--- config.mk ---
export PLATFORM = ihp-sg13g2
export DESIGN_NAME = irq_controller
export DESIGN_NICKNAME = d
export VERILOG_FILES = /design/src/rtl/irq_pkg.sv /design/src/rtl/irq_pending.sv /design/src/rtl/irq_controller.sv
export SDC_FILE = /design/constraint.sdc
export NUM_CORES = 1
export LEC_CHECK = 0
export ABC_AREA = 1
export BUFFER_PORTS_ARGS = -buffer_cell sg13g2_buf_2
export CORE_AREA = 18 18 81 84
export CTS_CLUSTER_SIZE = 8
export DETAILED_ROUTE_END_ITERATION = 12
export DIE_AREA = 0 0 99 102
export GPL_TIMING_DRIVEN = 0
export PLACE_DENSITY = 0.73
export SLEW_MARGIN = 20
export SYNTH_ARGS = -nofsm -noshare
export SYNTH_HDL_FRONTEND = slang
export SYNTH_SLANG_ARGS = --single-unit
--- constraint.sdc ---
create_clock -name i_clk -period 0.8 [get_ports i_clk]
set_input_delay 0.12 -clock i_clk [delete_from_list [all_inputs] [get_ports i_clk]]
set_output_delay 0.12 -clock i_clk [all_outputs]
set_load 0.01 [all_outputs]
--- src/rtl/irq_pkg.sv ---
// Shared definitions for the interrupt controller: FSM encoding, vector defaults
// and the vector address helper.
package irq_pkg;

  localparam int          MAX_IRQ           = 8;
  localparam logic [15:0] DEF_VECTOR_BASE   = 16'h0002;
  localparam int          DEF_VECTOR_STRIDE = 2;

  typedef enum logic [1:0] {
    ST_IDLE    = 2'd0,
    ST_REQUEST = 2'd1,
    ST_SERVICE = 2'd2
  } state_e;

  // Vector of line id; the sum deliberately wraps modulo 2^16.
  function automatic logic [15:0] vector_addr(input logic [15:0] base, input int stride,
                                              input logic [2:0] id);
    logic [31:0] full;
    full = {16'h0000, base} + (32'(id) * 32'(stride));
    return full[15:0];
  endfunction

endpackage

--- src/rtl/irq_pending.sv ---
// Rising-edge detection on the interrupt lines and the pending register.
// A new edge in the same cycle as a clear leaves the bit set.
module irq_pending
  import irq_pkg::*;
#(
  parameter int N_IRQ = 4
) (
  input  logic             i_clk,
  input  logic             i_reset,
  input  logic [N_IRQ-1:0] i_irq,
  input  logic             i_clr_en,
  input  logic [2:0]       i_clr_idx,
  output logic [N_IRQ-1:0] o_pending
);

  logic [N_IRQ-1:0] prev_q;
  logic [N_IRQ-1:0] pending_q;
  logic [N_IRQ-1:0] pending_d;
  logic [N_IRQ-1:0] clr_s;

  // Next pending value: clear the acknowledged line, then OR in fresh edges.
  always_comb begin
    clr_s = '0;
    for (int i = 0; i < N_IRQ; i++) begin
      clr_s[i] = i_clr_en && (i_clr_idx == 3'(i));
    end
    pending_d = (pending_q & ~clr_s) | (i_irq & ~prev_q);
  end

  // prev tracks the lines even in reset so a level held through reset is not an edge.
  always_ff @(posedge i_clk) begin
    prev_q <= i_irq;
    if (i_reset) begin
      pending_q <= '0;
    end else begin
      pending_q <= pending_d;
    end
  end

  assign o_pending = pending_q;

endmodule

--- src/rtl/irq_controller.sv ---
// Interrupt controller: global enable flag, fixed lowest-index priority, vector
// generation and the req/ack handshake with the control unit.
module irq_controller
  import irq_pkg::*;
#(
  parameter int          N_IRQ         = 4,
  parameter logic [15:0] VECTOR_BASE   = DEF_VECTOR_BASE,
  parameter int          VECTOR_STRIDE = DEF_VECTOR_STRIDE
) (
  input  logic             i_clk,
  input  logic             i_reset,
  input  logic [N_IRQ-1:0] i_irq,
  input  logic [N_IRQ-1:0] i_mask,
  input  logic             i_sei,
  input  logic             i_cli,
  input  logic             i_reti,
  input  logic             i_ack,
  output logic             o_req,
  output logic [15:0]      o_vector,
  output logic [2:0]       o_irq_id,
  output logic             o_gie,
  output logic [N_IRQ-1:0] o_pending
);

  state_e           state_q, state_d;
  logic             req_q, req_d;
  logic [2:0]       id_q, id_d;
  logic [15:0]      vector_q, vector_d;
  logic             gie_q, gie_d;
  logic [N_IRQ-1:0] pending_s;
  logic [N_IRQ-1:0] cand_s;
  logic [2:0]       win_id_s;
  logic             win_valid_s;
  logic             id_mask_s;
  logic             ack_take_s;

  assign ack_take_s = i_ack && (state_q == ST_REQUEST);

  irq_pending #(.N_IRQ(N_IRQ)) u_pending (
    .i_clk     (i_clk),
    .i_reset   (i_reset),
    .i_irq     (i_irq),
    .i_clr_en  (ack_take_s),
    .i_clr_idx (id_q),
    .o_pending (pending_s)
  );

  // Lowest enabled pending line wins; also look up the mask of the frozen id.
  always_comb begin
    cand_s      = pending_s & i_mask;
    win_valid_s = |cand_s;
    win_id_s    = 3'd0;
    id_mask_s   = 1'b0;
    for (int i = N_IRQ - 1; i >= 0; i--) begin
      win_id_s = cand_s[i] ? 3'(i) : win_id_s;
    end
    for (int i = 0; i < N_IRQ; i++) begin
      id_mask_s = (id_q == 3'(i)) ? i_mask[i] : id_mask_s;
    end
  end

  // Clearing the flag takes precedence over setting it.
  always_comb begin
    if (i_cli || ack_take_s) begin
      gie_d = 1'b0;
    end else if (i_sei || i_reti) begin
      gie_d = 1'b1;
    end else begin
      gie_d = gie_q;
    end
  end

  // Handshake sequencing; id and vector only change on entry to REQUEST.
  always_comb begin
    state_d  = state_q;
    id_d     = id_q;
    vector_d = vector_q;
    case (state_q)
      ST_IDLE: begin
        if (gie_q && win_valid_s) begin
          state_d  = ST_REQUEST;
          id_d     = win_id_s;
          vector_d = vector_addr(VECTOR_BASE, VECTOR_STRIDE, win_id_s);
        end else begin
          state_d = ST_IDLE;
        end
      end
      ST_REQUEST: begin
        if (i_ack) begin
          state_d = ST_SERVICE;
        end else if (i_cli || !id_mask_s) begin
          state_d = ST_IDLE;
        end else begin
          state_d = ST_REQUEST;
        end
      end
      ST_SERVICE: begin
        if (i_reti || i_sei) begin
          state_d = ST_IDLE;
        end else begin
          state_d = ST_SERVICE;
        end
      end
      default: begin
        state_d = ST_IDLE;
      end
    endcase
    req_d = (state_d == ST_REQUEST);
  end

  // Controller state and registered outputs.
  always_ff @(posedge i_clk) begin
    if (i_reset) begin
      state_q  <= ST_IDLE;
      req_q    <= 1'b0;
      id_q     <= 3'd0;
      vector_q <= VECTOR_BASE;
      gie_q    <= 1'b0;
    end else begin
      state_q  <= state_d;
      req_q    <= req_d;
      id_q     <= id_d;
      vector_q <= vector_d;
      gie_q    <= gie_d;
    end
  end

  assign o_req     = req_q;
  assign o_vector  = vector_q;
  assign o_irq_id  = id_q;
  assign o_gie     = gie_q;
  assign o_pending = pending_s;

endmodule

==> metrics.md, run 1 <==
| Metric | Value |
|---|---|
| Commonest non-fill, non-tap cell in the layout | `buf_2` |
| Leak pwr | `~130 nW` |
| Initial antenna violation count | `0` |
| Clock Latency Late Sink | `~0.19 ns` |
| Hold Path End | `u_pending.o_pending[1]` |
| Failing checks | `negative setup slack` |
| Non-Filler Instances | `between 150 and 200` |
| H-tree depth | `2` |
| Share of layout cells above drive strength 1 | `between 20% and 30%` |
| Placed instance area | `approximately 0.0019 sq mm` |
| WHS Path Cells | `2` |
| Fmax | `~1200 MHz` |
| Initial DRC count | `between 40 and 50` |
| Max-slew violation count | `0` |
| N_taps | `0` |
| # port buffers | `24` |
| Unique masters post-synth | `21` |
| Total GRT Usage | `roughly 4.8%` |
| Final HPWL DP | `~2500 um` |
| Boundary Pins | `39` |
| Most frequent cells in the layout | `buf_2 (30), buf_1 (21), nand2_1 (18)` |
| Min-delay src | `i_reset` |
| FF-to-FF path depth | `6` |
| Fin util | `around 53%` |
| Clock sink total | `16` |
| CP Max Fanout | `6` |
| Required @ worst endpoint | `around 0.87 ns` |
| Pins over their fanout limit | `0` |
| Slowest CP cell | `dfrbpq_2` |
| Max_slew headroom | `between 90% and 100%` |
| Wire per inst | `approximately 18 um` |
| Area grow syn2layout | `40.2%` |
| Die X | `99 um` |
| Worst R2R Start | `o_gie` |
| Vias | `roughly 790` |
| Fin area | `0.00213 sq mm` |
| GP Congestion | `between 0.4 and 0.5` |
| Metal3 usage | `under 10%` |
| Gr busiest metal | `Metal2` |
| Min Tclk post-route | `between 0.8 and 0.9 ns` |
| CTS Buf Count | `5` |
| Number of routed nets with antenna violations | `0` |
| YS warnings | `1` |
| Worst-path clk slew | `approximately 0.050 ns` |
| Status | `finished with violations` |
| Filler cells | `240` |
| Row count | `17` |
| Unrepaired setup endpoints after global routing | `yes` |
| Final net count | `190` |
| Max-cap violations | `0` |
| FF-to-FF End | `o_irq_id[0]` |
| Clock root cell | `buf_2` |
| DRC Markers | `0` |
| Metal4 GRT Util | `0%` |
| Worst Setup SP | `o_gie` |
| Crit Path Category | `flip-flop to flip-flop` |
| Grt total ovfl | `0` |
| First-pass GRT wire length | `about 5000 um` |
| Core Box Area | `around 0.004 sq mm` |
| Setup Skew | `about 0.0054 ns` |
| # diodes | `0` |
| Fin crit share | `102%` |
| GR Layer Usage Metal2 | `12.2%` |
| Number of instances in the placed design | `between 150 and 200` |
| Die height | `between 100 and 150 um` |
| Via/cell ratio | `about 4.5` |
| Pin count of the biggest net entering global routing | `9` |
| Post-Syn Area | `about 0.0015 sq mm` |
| WHS | `approximately 0.049 ns` |
| Final worst slack | `-0.0138 ns` |
| Detailed Route WL | `between 3000 and 4000 um` |
| Hold Crit Class | `input pin to flip-flop` |
| Power Density | `758 mW/mm^2` |
| Avg Synthesized Cell Area | `14.4 sq um` |
| Multi-input logic area | `564 sq um` |
| Syn Inst Count | `about 110` |
| CP cell instances | `inv_2 > nor3_2 > nand2_2 > buf_1 > nand3_1 > nor2b_1` |
| CTS tree | `built` |
| Seq/Total Area, Yosys | `slightly above 50%` |
| Vias in the first global route | `808` |
| Router iterations before antenna repair | `4` |
| Maximum vdd ir drop | `15100 uV` |
| Final hold vios | `0` |
| Measured slew at the worst slew-check pin | `between 0.15 and 0.2 ns` |
| #FFs+latches synth | `16` |
| Startpoint Class | `flip-flop` |
| FF/Latch Area | `793 sq um` |
| Starting density of the core | `37.8%` |
| Critical path capture point type | `flip-flop` |
| Full die area | `between 0.01 and 0.015 sq mm` |
| Worst stage delay on the critical path | `0.20 ns` |
| Setup violations, final | `1` |
| Pre-CTS setup slack | `-0.0368 ns` |
| Worst reg2reg setup slack | `-0.01 ns` |
| Deepest clock path buffer count | `2` |
| CP arrival | `about 0.88 ns` |
==> metal layers <==
metal	routed length, um	share of wire, %	up-vias
Metal5	0	0	-
Metal4	43	1.4	0
Metal3	1360	43	12
Metal2	1740	55	331
Metal1	-	-	443
==> registers in the layout, summed over array words and instances (netlist names) <==
signal,flops
o_vector,3
u_pending.o_pending,4
o_irq_id,2
state_q,2
o_gie,1
u_pending.prev_q,4
==> cells in the mapped netlist <==
cell | count | area [sq um]
a21oi_1 | 4 | 36.3
a21oi_2 | 1 | 14.5
a22oi_1 | 2 | 21.7
buf_1 | 14 | 102
dfrbpq_1 | 16 | 784
inv_1 | 7 | 38.1
inv_2 | 1 | 7.26
inv_4 | 1 | 10.9
nand2_1 | 19 | 138
nand2_2 | 6 | 65.3
nand2b_1 | 3 | 27.2
nand3_1 | 10 | 90.7
nor2_1 | 12 | 87.1
nor2b_1 | 1 | 9.07
nor3_1 | 1 | 9.07
nor3_2 | 1 | 16.3
nor4_1 | 1 | 10.9
o21ai_1 | 2 | 18.1
or4_2 | 1 | 16.3
tiehi | 1 | 7.26
tielo | 1 | 7.26
==> worst max path at each step <==
stage	to	slack [ns]	cells after the start
finish	o_irq_id[0]	-0.01	6
global route	o_irq_id[0]	-0.09	8
floorplan	o_vector[3]	0.07	4
CTS	o_vector[3]	0.003	5
global placement	u_pending.o_pending[1]	-0.03	5
detailed placement	u_pending.o_pending[2]	-0.04	5
==> through the flow <==
stage | TNS [ns] | total power [mW]
after detailed placement | -0.0601 | 1.30
after CTS | 0 | 1.60
final | -0.0138 | 1.61
after floorplan | 0 | 1.23
after global routing | -0.322 | 1.68
after global placement | -0.0455 | 1.29
==> what timing repair did <==
item                                    CTS  global route
hold buffers                              0             4
endpoints found under the hold margin     0             4
resized for setup                         4             5
endpoints found under the setup margin    6            10
cloned                                    0             0
pin swaps                                 4             6
setup buffers                             4             3
==> worst max-delay path: cells and delay by family, from the launching register on <==
family	cells	cell delay, ns
and+or+nand+nor	4	0.36
buffers and inverters	2	0.12
DFF	1	0.20
==> final cells by class <==
class | count | share of cell area (%)
buffer | 14 | 4.78
clock buffer | 5 | 2.13
inverter | 9 | 2.90
multi-input combinational | 64 | 26.5
sequential | 16 | 37.3
tie | 30 | 10.2
timing repair buffer | 36 | 16.1
==> power breakdown <==
group	switching (mW)	internal, mW
Combinational	0.0993	0.0831
Clock	0.177	0.123
Sequential	0.0165	1.11
Total	0.293	1.32
==> cell families (layout without fill, tap and decap cells) <==
kind of cell	count (synthesis)	in the layout	share of synthesized area [%]
flops	16	16	51.7
buf+inv	23	64	10.4
compound gates	9	9	5.98
other cells	2	30	0.957
simple gates	55	55	31.0
Note: power is estimated with default switching activity, not from simulation.
==> inputs of run 2 (changes only) <==
Settings changed: REMOVE_ABC_BUFFERS from default to 1, TNS_END_PERCENT from default to 50.
==> run 2 against run 1 <==
The flow still finishes with violations (negative setup slack). Clock skew decreased by 0.00091 ns. First-iteration DRC count increased by 4.2%. Setup slack improved by 0.0072 ns. Clock-buffer cell count unchanged. Clock power decreased by 4%. Largest power group unchanged.
==> metrics.md, run 2 (same netlist as run 1, synthesis figures left out) <==
| Metric | Value |
|---|---|
| FF-to-FF path depth | `5 (-1)` |
| CP arrival | `0.86 ns (-0.02 ns)` |
| Crit path max-delay family | `simple AND/OR/NAND/NOR gates` |
| Slowest CP cell | `dfrbpq_2` |
| Pins over their fanout limit | `0 (unchanged)` |
| Max-slew violation count | `0 (unchanged)` |
| Die height | `102 um (unchanged)` |
| Initial antenna violation count | `0 (unchanged)` |
| Grt total ovfl | `0 (unchanged)` |
| Hold Crit Class | `input pin to flip-flop` |
| Placed instance area | `0.00184 sq mm (-5.2%)` |
| Initial DRC count | `50 (+4.2%)` |
| Crit Path Category | `flip-flop to flip-flop` |
| Worst Path Buf+Inv | `1 (-1)` |
| CTS tree | `built` |
| Deepest clock path buffer count | `2 (unchanged)` |
| Crit path depth | `5 (-1)` |
| Clock sink total | `16 (unchanged)` |
| Unrepaired setup endpoints after global routing | `yes` |
| Most frequent cells in the layout | `buf_2 (30), nand2_1 (17), tiehi (16)` |
| Starting density of the core | `37.8% (unchanged)` |
| Setup Skew | `0.00444 ns (-0.000914 ns)` |
| First-pass GRT wire length | `4660 um (-7.4%)` |
| Worst reg2reg setup slack | `-0.007 ns (about the same)` |
| Fin area | `0.00195 sq mm (-8.2%)` |
| Max_slew headroom | `93.2% (+0.85 points)` |
| Setup TNS | `-0.0101 ns (+0.00367 ns)` |
| Measured slew at the worst slew-check pin | `0.171 ns (-0.0213 ns)` |
| N_taps | `0 (unchanged)` |
| Commonest non-fill, non-tap cell in the layout | `buf_2` |
| Router iterations before antenna repair | `4 (unchanged)` |
| Min Tclk post-route | `0.807 ns (-0.00723 ns)` |
| Full die area | `0.0101 sq mm (unchanged)` |
| CP Max Fanout | `6 (unchanged)` |
| DRC Markers | `0 (unchanged)` |
| Via/cell ratio | `4.61 (+2.1%)` |
| Final HPWL DP | `2570 um (+2.6%)` |
| Pin count of the biggest net entering global routing | `9 (unchanged)` |
| Detailed Route WL | `3110 um (-1.3%)` |
| CP most frequent cell | `nand3_1` |
| CP cell instances | `nor3_2 > nand2_2 > buf_1 > nand3_1 > nand3_1` |
| Core Box Area | `0.00401 sq mm (unchanged)` |
| Total GRT Usage | `4.39% (-0.40 points)` |
| Filler cells | `257 (+7.1%)` |
| Critical path capture point type | `flip-flop` |
| Boundary Pins | `39 (unchanged)` |
| Wire per inst | `20.2 um (+11%)` |
| Number of instances in the placed design | `144 (-8.9%)` |
| H-tree depth | `2 (unchanged)` |
| Pre-CTS setup slack | `-0.0561 ns (-0.0194 ns)` |
| Startpoint Class | `flip-flop` |
| Non-Filler Instances | `154 (-11%)` |
| Number of routed nets with antenna violations | `0 (unchanged)` |
| Status | `finished with violations` |
| Required @ worst endpoint | `0.86 ns (about the same)` |
| Final hold vios | `0 (unchanged)` |
| Share of layout cells above drive strength 1 | `31.2% (+2.4 points)` |
| Fmax | `1240 MHz (+0.90%)` |
| Maximum vdd ir drop | `5380 uV (-64%)` |
| Area grow syn2layout | `28.7%` |
| Final net count | `170 (-11%)` |
| CTS Buf Count | `5 (unchanged)` |
| Worst-path clk slew | `0.05 ns (about the same)` |
| Vias | `710 (-9.7%)` |
| Clock Latency Late Sink | `0.18 ns (about the same)` |
| Failing checks | `negative setup slack` |
| # diodes | `0 (unchanged)` |
| Worst stage delay on the critical path | `0.21 ns (about the same)` |
| Fin crit share | `101% (-0.90 points)` |
| Vias in the first global route | `754 (-6.7%)` |
| Row count | `17 (unchanged)` |
| Die X | `99 um (unchanged)` |
| # port buffers | `24 (unchanged)` |
| Power Total | `1.57 mW (-2.3%)` |
| WHS Path Cells | `1 (-1)` |
| Clock root cell | `buf_2` |
| Leak pwr | `133 nW (+4.6%)` |
| Final worst slack | `-0.00657 ns (+0.00723 ns)` |
| GP Congestion | `0.510 (+4.2%)` |
| Setup violations, final | `3 (+2)` |
| Power Density | `806 mW/mm^2 (+6.5%)` |
| Max-cap violations | `0 (unchanged)` |
-- run 2: through the flow --
stage,util (%),hold WS (ns)
6_report,48.7,0.0308
5_1_grt,48.7,0.00437
4_1_cts,47.8,0.0228
3_5_place_dp,46.0,0.218
3_3_place_gp,45.8,0.218
2_1_floorplan,-,0.152
-- run 2: repair_timing --
action                     in CTS  in global routing
pin swaps                       4                  3
cloned                          0                  0
hold endpoints to repair        0                  1
setup buffers                   3                  1
setup endpoints to repair       7                  8
hold buffers                    0                  1
resized for setup               3                  5
-- run 2: final timing paths --
kind               start                   to
max           state_q[1]          o_vector[1]
min             i_irq[0]  u_pending.prev_q[0]
max reg2reg   state_q[1]          o_vector[1]
min reg2reg  o_vector[2]          o_vector[2]
-- run 2: where the power goes --
group          total (mW)  switching (mW)  internal [mW]
Sequential           1.13          0.0168           1.11
Combinational       0.159          0.0946         0.0640
Clock               0.287           0.164          0.123
-- run 2: final cells by class --
| class | count | area, sq um | area share [%] |
|---|---|---|---|
| timing repair buffer | 30 | 272 | 13.9 |
| sequential | 16 | 791 | 40.5 |
| clock buffer | 5 | 45.4 | 2.32 |
| multi-input combinational | 64 | 568 | 29.1 |
| inverter | 9 | 58.1 | 2.97 |
| tie | 30 | 218 | 11.2 |
-- run 2: layer usage --
layer / up-vias / routed length, um / GRT usage [%] / share of wire, %
Metal4: 0 / 46 / 0 / 1.5
Metal1: 406 / - / - / -
Metal5: - / 0 / 0 / 0
Metal2: 292 / 1660 / 10.8 / 54
Metal3: 12 / 1400 / 7.13 / 45
-- run 2: worst register-to-register path, stage by stage (launching register included) --
cell,delay [ns]
dfrbpq_2,0.21
nor3_2,0.15
nand2_2,0.13
buf_1,0.09
nand3_1,0.04
nand3_1,0.07
